$ cat config.mk
export PLATFORM = asap7
export DESIGN_NAME = alu_cmd_sequencer_flat
export DESIGN_NICKNAME = d
export VERILOG_FILES = /design/src/rtl/alu_pkg.sv /design/src/rtl/alu_cmd_sequencer_if.sv /design/src/rtl/alu_cmd_sequencer_strobe_sync.sv /design/src/rtl/alu_cmd_sequencer.sv /design/src/flat_wrapper.sv
export SDC_FILE = /design/constraint.sdc
export NUM_CORES = 1
export LEC_CHECK = 0
export ABC_AREA = 1
export BUFFER_PORTS_ARGS = -buffer_cell BUFx4_ASAP7_75t_R
export CAP_MARGIN = 20
export CORE_UTILIZATION = 48
export CORNER = WC
export CTS_CLUSTER_DIAMETER = 10
export CTS_CLUSTER_SIZE = 12
export DETAILED_ROUTE_END_ITERATION = 8
export PLACE_DENSITY = 0.74
export SLEW_MARGIN = 30
export SYNTH_ARGS = -nofsm -noshare
export SYNTH_HDL_FRONTEND = slang
export SYNTH_SLANG_ARGS = --single-unit
export TNS_END_PERCENT = 10
$ cat constraint.sdc
# times in ps, capacitances in fF
create_clock -name clk -period 320 [get_ports clk]
set_clock_uncertainty 20 [all_clocks]
set_input_delay 64 -clock clk [delete_from_list [all_inputs] [get_ports clk]]
set_output_delay 64 -clock clk [all_outputs]
set_load 2 [all_outputs]
$ cat src/rtl/alu_pkg.sv
// alu_pkg -- shared definitions for the 4-bit ALU command path.
//   Opcode constants (8-bit, as driven on the ALU select input), the
//   sequencer FSM state type and the forced divide-by-zero result.
//   No ports.
package alu_pkg;

   localparam logic [7:0] OP_ADD = 8'd0;
   localparam logic [7:0] OP_SUB = 8'd1;
   localparam logic [7:0] OP_MUL = 8'd2;
   localparam logic [7:0] OP_DIV = 8'd3;
   localparam logic [7:0] OP_AND = 8'd4;

   localparam logic [7:0] DIV0_RESULT = 8'hFF;

   typedef enum logic [1:0] {
      IDLE  = 2'd0,
      OPND  = 2'd1,
      ISSUE = 2'd2,
      WAIT  = 2'd3
   } seq_state_t;

endpackage

$ cat src/rtl/alu_cmd_sequencer_if.sv
// alu_cmd_sequencer_if -- switch-bus / ALU / display bundle of the command
// sequencer.
//   din, din_strobe     : switch bus and its asynchronous load strobe
//   alu_operands        : {B[3:0], A[3:0]} to the ALU
//   alu_opcode          : ALU select
//   alu_result          : registered ALU result back to the sequencer
//   result, result_valid: captured result for the display path
//   busy                : command in flight to the ALU
//   div0_err            : only with ALU_SEQ_DIV0_CHECK_EN
// Modports: slave = sequencer side, master = upstream/environment side.
interface alu_cmd_sequencer_if;

   logic [7:0] din;
   logic       din_strobe;
   logic [7:0] alu_operands;
   logic [7:0] alu_opcode;
   logic [7:0] alu_result;
   logic [7:0] result;
   logic       result_valid;
   logic       busy;
`ifdef ALU_SEQ_DIV0_CHECK_EN
   logic       div0_err;
`endif

   modport slave (
      input  din, din_strobe, alu_result,
      output alu_operands, alu_opcode, result, result_valid, busy
`ifdef ALU_SEQ_DIV0_CHECK_EN
      , output div0_err
`endif
   );

   modport master (
      output din, din_strobe, alu_result,
      input  alu_operands, alu_opcode, result, result_valid, busy
`ifdef ALU_SEQ_DIV0_CHECK_EN
      , input div0_err
`endif
   );

endinterface

$ cat src/rtl/alu_cmd_sequencer_strobe_sync.sv
// strobe_sync -- synchronizer plus rising-edge detector for a slow pin strobe.
//   clk, rst : clock, asynchronous active-high reset
//   strobe   : asynchronous pin input
//   load     : one-cycle pulse per rising edge of the synchronized strobe
// Parameter SYNC_STAGES (>= 2) sets the synchronizer depth.
module strobe_sync #(
   parameter int SYNC_STAGES = 2
) (
   input  logic clk,
   input  logic rst,
   input  logic strobe,
   output logic load
);

   logic [SYNC_STAGES-1:0] sync_q;
   logic                   prev_q;
   // Fills with ones after reset. The detector is armed only once both the
   // synchronizer output and its delayed copy hold real pin samples, so a
   // strobe held high through reset release never looks like an edge.
   logic [SYNC_STAGES:0]   vld_pipe;

   always_ff @(posedge clk or posedge rst) begin
      if (rst) begin
         sync_q   <= '0;
         prev_q   <= 1'b0;
         vld_pipe <= '0;
      end else begin
         sync_q   <= {sync_q[SYNC_STAGES-2:0], strobe};
         prev_q   <= sync_q[SYNC_STAGES-1];
         vld_pipe <= {vld_pipe[SYNC_STAGES-1:0], 1'b1};
      end
   end

   assign load = vld_pipe[SYNC_STAGES] & sync_q[SYNC_STAGES-1] & ~prev_q;

endmodule

$ cat src/rtl/alu_cmd_sequencer.sv
// alu_cmd_sequencer -- collects {operand byte, opcode byte} from the switch
// bus on strobe edges, holds them on the ALU inputs for one registered ALU
// evaluation, then captures the ALU result for display.
//   clk, rst : clock, asynchronous active-high reset
//   bus      : alu_cmd_sequencer_if.slave (see interface header)
// Parameter SYNC_STAGES: strobe synchronizer depth (>= 2).
// Macro ALU_SEQ_DIV0_CHECK_EN: divide by a zero B operand is answered
// locally with DIV0_RESULT and div0_err, without issuing to the ALU.
module alu_cmd_sequencer
   import alu_pkg::*;
#(
   parameter int SYNC_STAGES = 2
) (
   input logic                clk,
   input logic                rst,
   alu_cmd_sequencer_if.slave bus
);

   logic       load;
   seq_state_t state;
   logic [7:0] operands_q;
   logic [7:0] opcode_q;
   logic [7:0] result_q;
   logic       valid_q;
   logic       busy_q;
`ifdef ALU_SEQ_DIV0_CHECK_EN
   logic       div0_q;
`endif

   strobe_sync #(.SYNC_STAGES(SYNC_STAGES)) u_strobe_sync (
      .clk    (clk),
      .rst    (rst),
      .strobe (bus.din_strobe),
      .load   (load)
   );

   // A load arriving in ISSUE or WAIT is simply not looked at.
   always_ff @(posedge clk or posedge rst) begin
      if (rst) begin
         state      <= IDLE;
         operands_q <= '0;
         opcode_q   <= '0;
         result_q   <= '0;
         valid_q    <= 1'b0;
         busy_q     <= 1'b0;
`ifdef ALU_SEQ_DIV0_CHECK_EN
         div0_q     <= 1'b0;
`endif
      end else begin
         case (state)
            IDLE: begin
               if (load) begin
                  operands_q <= bus.din;
                  valid_q    <= 1'b0;
`ifdef ALU_SEQ_DIV0_CHECK_EN
                  div0_q     <= 1'b0;
`endif
                  state      <= OPND;
               end
            end
            OPND: begin
               if (load) begin
                  opcode_q <= bus.din;
`ifdef ALU_SEQ_DIV0_CHECK_EN
                  if (bus.din == OP_DIV && operands_q[7:4] == 4'h0) begin
                     result_q <= DIV0_RESULT;
                     valid_q  <= 1'b1;
                     div0_q   <= 1'b1;
                     state    <= IDLE;
                  end else begin
                     busy_q <= 1'b1;
                     state  <= ISSUE;
                  end
`else
                  busy_q   <= 1'b1;
                  state    <= ISSUE;
`endif
               end
            end
            // ALU registers its inputs at the end of this cycle.
            ISSUE: state <= WAIT;
            WAIT: begin
               result_q <= bus.alu_result;
               valid_q  <= 1'b1;
               busy_q   <= 1'b0;
               state    <= IDLE;
            end
            default: state <= IDLE;
         endcase
      end
   end

   assign bus.alu_operands = operands_q;
   assign bus.alu_opcode   = opcode_q;
   assign bus.result       = result_q;
   assign bus.result_valid = valid_q;
   assign bus.busy         = busy_q;
`ifdef ALU_SEQ_DIV0_CHECK_EN
   assign bus.div0_err     = div0_q;
`endif

endmodule

$ cat src/flat_wrapper.sv
// flat-port wrapper written by rule: the top's interface ports become plain ports
module alu_cmd_sequencer_flat import alu_pkg::*;
#(
   parameter int SYNC_STAGES = 2
)
  (clk, rst, bus_din, bus_din_strobe, bus_alu_result, bus_alu_operands, bus_alu_opcode, bus_result, bus_result_valid, bus_busy);
  alu_cmd_sequencer_if bus_i ();
  input logic clk;
  input logic rst;
  input wire logic [$bits(bus_i.din)-1:0] bus_din;
  input wire logic [$bits(bus_i.din_strobe)-1:0] bus_din_strobe;
  input wire logic [$bits(bus_i.alu_result)-1:0] bus_alu_result;
  output wire logic [$bits(bus_i.alu_operands)-1:0] bus_alu_operands;
  output wire logic [$bits(bus_i.alu_opcode)-1:0] bus_alu_opcode;
  output wire logic [$bits(bus_i.result)-1:0] bus_result;
  output wire logic [$bits(bus_i.result_valid)-1:0] bus_result_valid;
  output wire logic [$bits(bus_i.busy)-1:0] bus_busy;
  assign bus_i.din = bus_din;
  assign bus_i.din_strobe = bus_din_strobe;
  assign bus_i.alu_result = bus_alu_result;
  assign bus_alu_operands = bus_i.alu_operands;
  assign bus_alu_opcode = bus_i.alu_opcode;
  assign bus_result = bus_i.result;
  assign bus_result_valid = bus_i.result_valid;
  assign bus_busy = bus_i.busy;
  alu_cmd_sequencer #(.SYNC_STAGES(SYNC_STAGES)) u_core (.clk(clk), .rst(rst), .bus(bus_i));
endmodule
==> flow_metrics.env, run 1 <==
export IMPL_first_pass_iters=4
export IMPL_postRouteAntennaNets=0
export IMPL_syn_to_final_growth_pct=50.7
export IMPL_initial_core_util_pct=50.9
export IMPL_cts_root_buf="BUFx2"
export IMPL_start_kind="flop"
export IMPL_finish_instance_area_um2=33.6
export IMPL_gp_congestion=0.504
export IMPL_yosysWarnings=1
export IMPL_holdCritStartpoint="bus_din[7]"
export IMPL_layout_drive_gt1_share_pct=41.9
export IMPL_grtUsageTotal_pct=6.57
export IMPL_grt_pass1_wl_um=654
export IMPL_die_w_um=8.81
export IMPL_syn_inst=140
export IMPL_r2r_end="u_core.bus.alu_operands[2]"
export IMPL_whs_path_depth=3
export IMPL_crit_type="reg -> out"
export IMPL_portBuffers=44
export IMPL_die_h_um=8.81
export IMPL_path_max_fanout=2
export IMPL_initialDrtViolationCount=26
export IMPL_ys_flop_type="DFFASRHQNx1"
export IMPL_clk_pin_slew_worst_paths_ps=47
export IMPL_grt_max_degree=35
export IMPL_antenna_cells=0
export IMPL_ctsLongestPathBuffers=2
export IMPL_slew_headroom_pct=53.2
export IMPL_reg2regPathDepth=5
export IMPL_design_core_area_um2=43.7
export IMPL_p_per_area_nw_per_um2=15700
export IMPL_final_fill_count=204
export IMPL_row_count=24
export IMPL_synth_cell_types=18
export IMPL_min_period_over_period_pct=101
export IMPL_via_per_inst=5.08
export IMPL_ir_drop_mv=3.53
export IMPL_whs_ps=5.76
export IMPL_arrival_ps=238
export IMPL_synthTopCellsByArea="DFFASRHQNx1, OAI21x1, INVx1, AO21x1, NOR2x1"
export IMPL_rsz0062_at_grt="true"
export IMPL_grt_ovfl_total=0
export IMPL_numClockSinks=34
export IMPL_cts_buffers=5
export IMPL_cap_violations=0
export IMPL_synth_common_cells="INVx1, OAI21x1, DFFASRHQNx1"
export IMPL_grt_pass1_vias=1492
export IMPL_drv_slew=0
export IMPL_vias=1505
export IMPL_avgSynthCellArea_um2=0.159
export IMPL_synth_most_common_cell="INVx1"
export IMPL_synth_largest_area_cell="DFFASRHQNx1"
export IMPL_cts_tree="built"
export IMPL_setup_viol=4
export IMPL_clk_latency_ps=75
export IMPL_ys_seq_area_share_pct=57.9
export IMPL_wl_per_cell_um=1.36
export IMPL_synth_top_area_share_pct=57.9
export IMPL_synth_seq_cells=34
export IMPL_status="complete, but fails checks"
export IMPL_synthArstFlopShare_pct=100
export IMPL_end_kind="output pin"
export IMPL_finalWorstSetupSlack_ps=-1.99
export IMPL_whs_endpoint="u_core.bus.alu_opcode[7]"
export IMPL_htreeDepth=2
export IMPL_hold_viol_final=0
export IMPL_setup_tns_ps=-4.05
export IMPL_drc_errors=0
export IMPL_hpwl_um=299
export IMPL_clock_fmax_ghz=3.11
export IMPL_r2r_slack_ps=14
export IMPL_worst_pin_slew_ps=150
export IMPL_synth_cell_area_um2=22.3
export IMPL_placed_area_um2=29.9
export IMPL_holdCritPathClass="in -> reg"
export IMPL_r2r_start="u_core.u_strobe_sync.sync_q[1]"
export IMPL_critPathRequiredTime_ps=236
export IMPL_io_pins=45
export IMPL_p_leak_uw=0.335
export IMPL_finalCriticalPeriod_ps=322
export IMPL_totalWireLength_um=403
export IMPL_die_area_um2=77.7
export IMPL_nets=266
export IMPL_violations="setup timing"
-- routing by layer --
layer	share of wire, %	vias up	wire [µm]	global-route usage (%)
M1	-	600	-	-
M2	33	803	131	12.9
M3	53	74	212	13.3
M4	8.2	28	33	3.03
M5	6.2	0	25	2.95
M6	0	0	0	0
M7	0	-	0	0
-- worst max-delay path: stages, from the launching register on --
cell and delay (ps):
DFFASRHQNx1 107, INVx1 25, BUFx4f 31
-- flip-flops by register name, summed over array words and instances (netlist names) --
signal,flops
u_core.u_strobe_sync.sync_q,2
u_core.u_strobe_sync.prev_q,1
u_core.bus.result,8
u_core.bus.result_valid,1
u_core.u_strobe_sync.vld_pipe,3
u_core.bus.alu_opcode,8
u_core.bus.alu_operands,8
u_core.bus.busy,1
u_core.state,2
-- metrics by stage --
stage / util, % / cells / power (µW) / worst slack, ps
after floorplan: - / 174 / 323 / -6.55
after global placement: 68.3 / 270 / 405 / 6.35
after detailed placement: 68.3 / 270 / 410 / -0.160
after CTS: 72.6 / 284 / 496 / -5.21
after global routing: 76.7 / 296 / 544 / -13.1
final: 76.7 / 296 / 526 / -1.99
-- cell usage in the layout (no fill, tap or decap) --
master / count
INVx1: 21
BUFx8: 3
AOI21x1: 1
AND2x4: 1
BUFx3: 2
NAND3x2: 1
INVx3: 1
NAND3x1: 1
OAI21x1: 35
INVx2: 20
BUFx2: 24
NOR2x2: 4
BUFx5: 1
NOR2x1: 8
BUFx12f: 1
DFFASRHQNx1: 34
TIEHIx1: 35
BUFx4: 18
XOR2x2: 1
BUFx6f: 22
AO21x1: 8
NAND2x2: 1
NOR3x1: 1
BUFx4f: 4
-- worst max-delay path by stage --
stage / from / end / slack, ps / cells past startpoint
2_1_floorplan: u_core.u_strobe_sync.prev_q / u_core.bus.alu_operands[6] / -7 / 4
3_3_place_gp: u_core.state[1] / u_core.bus.result[7] / 6 / 3
3_5_place_dp: u_core.state[1] / u_core.bus.result[4] / -0.2 / 3
4_1_cts: u_core.bus.result[5] / bus_result[5] / -5 / 2
5_1_grt: u_core.bus.result[5] / bus_result[5] / -13 / 2
6_report: u_core.bus.result[0] / bus_result[0] / -2 / 2
-- power by group --
group | switching, µW | internal (µW) | leakage [µW]
Combinational | 141 | 142 | 0.240
Clock | 30.8 | 37.0 | 0.0146
Sequential | 22.8 | 151 | 0.0803
Total | 195 | 331 | 0.335
-- kinds of logic (layout without fill, tap and decap cells) --
family	Yosys count	after routing	share of synthesized area (%)
flip-flops	34	34	57.9
AO/OA/AOI/OAI	44	44	22.0
AND/OR/NAND/NOR	16	17	9.16
buffers and inverters	44	117	10.1
other	1	35	0.196
XOR/XNOR	1	1	0.720
-- final cells by class --
| cell class | instances | area, µm² | share of cell area [%] |
|---|---|---|---|
| repair buffers | 67 | 7.45 | 22.2 |
| tie cells | 35 | 1.53 | 4.56 |
| inverters | 42 | 2.16 | 6.43 |
| flip-flops and latches | 34 | 12.9 | 38.4 |
| clock buffers | 8 | 0.889 | 2.65 |
| well taps | 48 | 1.40 | 4.17 |
| multi-input cells | 62 | 7.25 | 21.6 |
-- what timing repair did --
| item | 4_1_cts | 5_1_grt |
|---|---|---|
| hold buffers | 2 | 8 |
| endpoints found under the hold margin | 1 | 8 |
| setup buffers | 4 | 3 |
| pin swaps | 1 | 3 |
| cloned | 0 | 1 |
| resized for setup | 38 | 31 |
| endpoints found under the setup margin | 34 | 49 |
(Power assumes the default switching activity.)
==> run 2: changes to the inputs <==
--- a/config.mk
+++ b/config.mk
@@ -11,9 +11,10 @@
 export CORE_UTILIZATION = 48
 export CORNER = WC
 export CTS_CLUSTER_DIAMETER = 10
-export CTS_CLUSTER_SIZE = 12
 export DETAILED_ROUTE_END_ITERATION = 8
 export PLACE_DENSITY = 0.74
+export RECOVER_POWER = 100
+export SETUP_SLACK_MARGIN = 40.0
 export SLEW_MARGIN = 30
 export SYNTH_ARGS = -nofsm -noshare
 export SYNTH_HDL_FRONTEND = slang
==> run 2 against run 1 <==
Compared with the run above: the flow still finishes with violations (setup timing); setup slack lost 0.95 ps; via count grew 6.6%; clock-buffer cell count is the same; combinational power grew 7.4%; worst hold slack lost 0.41 ps; utilization grew 1.9 points; sequential share of layout area shrank 0.91 points; register-to-register slack lost 13 ps; sequential power is essentially flat; critical path type unchanged; largest cell class unchanged.
==> flow_metrics.env, run 2 (same netlist as run 1, synthesis figures left out) <==
export IMPL_end_kind="output pin"
export IMPL_grt_max_degree=35
export IMPL_endpoint="bus_result[5]"
export IMPL_nets=278
export IMPL_ir_drop_mv=3.87
export IMPL_grt_pass1_vias=1604
export IMPL_wl_m3_um=234
export IMPL_initial_core_util_pct=50.9
export IMPL_r2r_end="u_core.bus.alu_operands[4]"
export IMPL_path_max_fanout=2
export IMPL_reg2regPathDepth=3
export IMPL_wl_m4_um=36
export IMPL_cap_violations=0
export IMPL_layout_drive_gt1_share_pct=42.7
export IMPL_drv_slew=0
export IMPL_die_area_um2=77.7
export IMPL_min_period_over_period_pct=101
export IMPL_clk_pin_slew_worst_paths_ps=48
export IMPL_fin_util_pct=78.6
export IMPL_numClockSinks=34
export IMPL_first_pass_iters=2
export IMPL_p_leak_uw=0.346
export IMPL_crit_type="reg -> out"
export IMPL_arrival_ps=239
export IMPL_crit_chain="INVx1 -> BUFx4f"
export IMPL_final_fill_count=202
export IMPL_io_pins=45
export IMPL_path_depth=2
export IMPL_wl_m2_um=136
export IMPL_holdCritPathClass="in -> reg"
export IMPL_r2r_slack_ps=1
export IMPL_drc_errors=0
export IMPL_die_h_um=8.81
export IMPL_rsz0062_at_grt="true"
export IMPL_cts_buffers=5
export IMPL_row_count=24
export IMPL_final_common_cell="BUFx2"
export IMPL_critPathRequiredTime_ps=236
export IMPL_cts_tree="built"
export IMPL_violations="setup timing"
export IMPL_vias=1605
export IMPL_syn_to_final_growth_pct=54.3
export IMPL_crit_buf_inv=2
export IMPL_antenna_cells=0
export IMPL_die_w_um=8.81
export IMPL_wl_per_cell_um=1.39
export IMPL_finalWorstSetupSlack_ps=-2.93
export IMPL_start_kind="flop"
export IMPL_via_per_inst=5.21
export IMPL_finalCriticalPeriod_ps=323
export IMPL_hold_viol_final=0
export IMPL_hpwl_um=299
export IMPL_portBuffers=44
export IMPL_worst_pin_slew_ps=225
export IMPL_grt_pass1_wl_um=712
export IMPL_grt_ovfl_total=0
export IMPL_initialDrtViolationCount=21
export IMPL_setup_viol=2
export IMPL_crit_family="flip-flops"
export IMPL_slew_headroom_pct=29.6
export IMPL_gp_congestion=0.504
export IMPL_slowest_stage="DFFASRHQNx1"
export IMPL_cts_root_buf="BUFx2"
export IMPL_grtUsageTotal_pct=7.20
export IMPL_clock_fmax_ghz=3.10
export IMPL_ctsLongestPathBuffers=2
export IMPL_status="complete, but fails checks"
export IMPL_p_per_area_nw_per_um2=15900
export IMPL_design_core_area_um2=43.7
export IMPL_layout_common_cells="BUFx2, OAI21x1, TIEHIx1"
export IMPL_whs_path_depth=3
export IMPL_multiInputGateArea_um2=7.19
export IMPL_htreeDepth=2
export IMPL_postRouteAntennaNets=0
export IMPL_clk_latency_ps=74
export IMPL_critPathMaxStageDelay_ps=109
export IMPL_routed_top_layer="M5"
export IMPL_r2r_start="u_core.u_strobe_sync.sync_q[1]"
export IMPL_totalWireLength_um=428
export IMPL_setup_tns_ps=-3.01
export IMPL_regArea_um2=12.9
export IMPL_crit_path_start="u_core.bus.result[5]"
## run 2: cell count changes in the layout (fill, tap and decap cells not counted), sizes merged
| cell | change |
|---|---|
| BUF | +12 |
## run 2: layout make-up
| class | count | area share [%] |
|---|---|---|
| clock buffers | 8 | 2.59 |
| flip-flops and latches | 34 | 37.5 |
| multi-input cells | 62 | 20.9 |
| tie cells | 35 | 4.45 |
| repair buffers | 79 | 24.3 |
| well taps | 48 | 4.07 |
| inverters | 42 | 6.15 |
## run 2: per-layer routing
layer / global-route usage [%] / vias to the layer above
M1: - / 624
M2: 13.8 / 872
M3: 15.4 / 82
M4: 3.14 / 27
M5: 2.73 / 0
M6: 0 / 0
M7: 0 / -
## run 2: tightest hold or removal path: stages
cell     delay, ps
BUFx4           34
INVx1           20
OAI21x1         15
## run 2: how the worst min path moves through the flow
stage	start	end
after detailed placement	u_core.u_strobe_sync.vld_pipe[0]	u_core.u_strobe_sync.vld_pipe[1]
after global routing	bus_din[7]	u_core.bus.alu_opcode[7]
after CTS	bus_alu_result[3]	u_core.bus.result[3]
after global placement	u_core.u_strobe_sync.vld_pipe[1]	u_core.u_strobe_sync.vld_pipe[2]
final	bus_din[7]	u_core.bus.alu_opcode[7]
after floorplan	bus_din_strobe	u_core.u_strobe_sync.sync_q[0]
## run 2: report_power, final
part	switching [µW]	leakage, µW	internal [µW]	total, µW
Sequential	21.3	0.0803	151	173
Combinational	147	0.251	158	305
Clock	30.9	0.0146	37.0	68.0
Total	199	0.346	346	546
## run 2: what timing repair did
item | in CTS | in global routing
hold buffers | 2 | 8
endpoints found under the setup margin | 54 | 54
pin swaps | 20 | 22
hold endpoints to repair | 1 | 8
resized for setup | 58 | 14
cloned | 1 | 0
setup buffers | 16 | 3
## run 2: stage by stage
step | setup WS, ps | hold WS [ps] | instance area (µm²) | cells | total power [µW]
final | -2.93 | 5.35 | 34.4 | 308 | 546
after global routing | -13.1 | 2.12 | 34.4 | 308 | 566
after CTS | -5.21 | 0.865 | 33.4 | 297 | 534
after detailed placement | -0.160 | 49.5 | 29.9 | 270 | 410
after global placement | 6.35 | 47.7 | 29.9 | 270 | 405
after floorplan | -6.55 | 25.1 | 23.8 | 174 | 323
==> run 3: changes to the inputs <==
--- a/config.mk
+++ b/config.mk
@@ -18,5 +18,7 @@
 export SLEW_MARGIN = 30
 export SYNTH_ARGS = -nofsm -noshare
 export SYNTH_HDL_FRONTEND = slang
+export SYNTH_HIERARCHICAL = 1
+export SYNTH_MINIMUM_KEEP_SIZE = 0
 export SYNTH_SLANG_ARGS = --single-unit
 export TNS_END_PERCENT = 10
==> run 3 against run 2 <==
Compared with the run above: the flow finishes with violations (slew limit); sequential share of layout area is 1.2 points lower; via count grew 3.7%; wire length rose by 6.1%; global-route usage up 0.41 points; largest cell class unchanged; largest power group unchanged.
==> flow_metrics.env, run 3 <==
export IMPL_regArea_um2=12.9
export IMPL_arrival_ps=234
export IMPL_via_per_inst=5.14
export IMPL_path_max_fanout=2
export IMPL_syn_to_final_growth_pct=57.4
export IMPL_slew_headroom_pct=-15.2
export IMPL_worst_pin_slew_ps=369
export IMPL_htreeDepth=2
export IMPL_die_h_um=8.86
export IMPL_ys_flop_type="DFFASRHQNx1"
export IMPL_slowest_stage="DFFASRHQNx1"
export IMPL_whs_path_depth=3
export IMPL_nets=293
export IMPL_synth_cell_types=16
export IMPL_start_kind="flop"
export IMPL_setup_viol=0
export IMPL_final_fill_count=222
export IMPL_antenna_cells=0
export IMPL_wl_m3_um=249
export IMPL_fin_cells=324
export IMPL_reg2regPathDepth=4
export IMPL_synth_cell_area_um2=22.6
export IMPL_end_kind="output pin"
export IMPL_initialDrtViolationCount=16
export IMPL_crit_type="reg -> out"
export IMPL_pre_cts_ws_ps=-3.13
export IMPL_avgSynthCellArea_um2=0.157
export IMPL_finalWorstSetupSlack_ps=2.19
export IMPL_r2r_start="u_core/u_strobe_sync/sync_q[1]"
export IMPL_first_pass_iters=2
export IMPL_r2r_end="u_core/bus.alu_operands[1]"
export IMPL_p_per_area_nw_per_um2=15300
export IMPL_drc_errors=0
export IMPL_min_period_over_period_pct=99.3
export IMPL_ir_drop_mv=3.98
export IMPL_vias=1664
export IMPL_cts_buffers=5
export IMPL_die_area_um2=78.5
export IMPL_die_w_um=8.86
export IMPL_synth_largest_area_cell="DFFASRHQNx1"
export IMPL_r2r_slack_ps=7
export IMPL_clock_fmax_ghz=3.15
export IMPL_fin_util_pct=77.4
export IMPL_synth_common_cells="INVx1, OAI21x1, DFFASRHQNx1"
export IMPL_status="complete, but fails checks"
export IMPL_synthTopCellsByArea="DFFASRHQNx1, OAI21x1, INVx1, NAND2x1, NAND2x2"
export IMPL_portBuffers=44
export IMPL_ctsLongestPathBuffers=2
export IMPL_cts_tree="built"
export IMPL_holdCritPathClass="in -> reg"
export IMPL_syn_inst=144
export IMPL_violations="slew limit"
export IMPL_final_common_cell="BUFx2"
export IMPL_numClockSinks=34
export IMPL_critPathRequiredTime_ps=236
export IMPL_grt_pass1_vias=1622
export IMPL_finalCriticalPeriod_ps=318
export IMPL_multiInputGateArea_um2=7.60
export IMPL_grtUsageTotal_pct=7.61
export IMPL_wl_per_cell_um=1.40
export IMPL_yosysWarnings=34
export IMPL_clk_latency_ps=74
export IMPL_crit_buf_inv=2
export IMPL_initial_core_util_pct=49.2
export IMPL_layout_common_cells="BUFx2, OAI21x1, TIEHIx1"
export IMPL_hold_viol_final=0
export IMPL_holdCritStartpoint="bus_din[5]"
export IMPL_wl_m4_um=49
export IMPL_p_leak_uw=0.362
export IMPL_crit_chain="INVx1 -> BUFx6f"
export IMPL_hpwl_um=321
export IMPL_cts_root_buf="BUFx2"
export IMPL_synth_seq_cells=34
export IMPL_grt_ovfl_total=0
export IMPL_totalWireLength_um=454
export IMPL_routed_top_layer="M5"
export IMPL_ys_seq_area_share_pct=57.0
export IMPL_crit_family="flip-flops"
export IMPL_cap_violations=0
export IMPL_whs_endpoint="u_core/bus.alu_opcode[5]"
export IMPL_design_core_area_um2=45.9
export IMPL_synthArstFlopShare_pct=100
export IMPL_row_count=25
export IMPL_grt_max_degree=29
export IMPL_gp_congestion=0.504
export IMPL_drv_slew=29
export IMPL_clk_pin_slew_worst_paths_ps=45
export IMPL_synth_top_area_share_pct=57.0
export IMPL_placed_cells=275
export IMPL_wl_m2_um=138
export IMPL_layout_drive_gt1_share_pct=47.1
export IMPL_rsz0062_at_grt="true"
export IMPL_io_pins=45
export IMPL_grt_pass1_wl_um=746
export IMPL_postRouteAntennaNets=0
export IMPL_critPathMaxStageDelay_ps=103
run 3: cell types whose count changed after synthesis, moves of 2 or more:
cell	before	now
NOR2x1	8	1
OAI21x1	35	41
AO21x1	8	0
AND2x2	0	2
INVx1	39	41
NOR2x2	3	1
NAND2x1	0	9
NAND2x2	1	4
run 3: repair_timing:
action	4_1_cts	5_1_grt
setup endpoints to repair	54	54
hold buffers	3	8
setup buffers	28	2
cloned	1	0
gates resized for setup	39	41
pin swaps	4	16
hold endpoints to repair	7	8
run 3: worst reg2reg max path, stage delays in order, from the launching register on:
cell	delay [ps]
DFFASRHQNx1	117
NOR3x2	39
AND2x4	43
NAND2x2	34
OAI21x1	29
run 3: layout make-up:
| class | instances | area share, % |
|---|---|---|
| well taps | 50 | 4.10 |
| multi-input cells | 62 | 21.4 |
| inverters | 44 | 6.19 |
| flip-flops and latches | 34 | 36.2 |
| clock buffers | 7 | 1.44 |
| repair buffers | 92 | 26.4 |
| tie cells | 35 | 4.31 |
run 3: logic make-up after synthesis:
logic type / synth area share (%)
DFF: 57.0
buffers and inverters: 10.9
other: 0.387
AOI/OAI and AO/OA: 21.8
xor gates and xnor gates: 0.710
and+or+nand+nor: 9.16
run 3: report_power, final:
part	switching, µW	internal (µW)	total [µW]
clock network	28.9	17.2	46.0
logic	152	170	323
registers	20.9	156	177
run 3: per-stage QoR:
step                      setup TNS, ps  area [µm²]  power (µW)  hold WS, ps
after floorplan                       0        24.1         325         25.1
after global routing              -55.5        35.6         565         6.61
after detailed placement          -16.7        30.2         410         49.3
after global placement                0        30.2         405         48.0
final                                 0        35.6         545         9.82
after CTS                             0        33.8         512         4.48
run 3: worst max-delay path by stage:
| stage | from | end | slack [ps] | cells past startpoint |
|---|---|---|---|---|
| 2_1_floorplan | u_core/state[1] | u_core/bus.alu_opcode[0] | 11 | 3 |
| 3_3_place_gp | u_core/state[0] | u_core/bus.alu_operands[2] | 4 | 4 |
| 3_5_place_dp | u_core/state[0] | u_core/bus.alu_operands[7] | -3 | 4 |
| 4_1_cts | u_core/bus.result[2] | bus_result[2] | 6 | 2 |
| 5_1_grt | u_core/bus.result[3] | bus_result[3] | -11 | 2 |
| 6_report | u_core/bus.result[3] | bus_result[3] | 2 | 2 |
run 3: per-layer routing:
metal | global-route usage, % | vias up
M1 | - | 650
M2 | 14.5 | 891
M3 | 16.5 | 95
M4 | 3.70 | 28
M5 | 2.27 | 0
M6 | 0 | 0
M7 | 0 | -
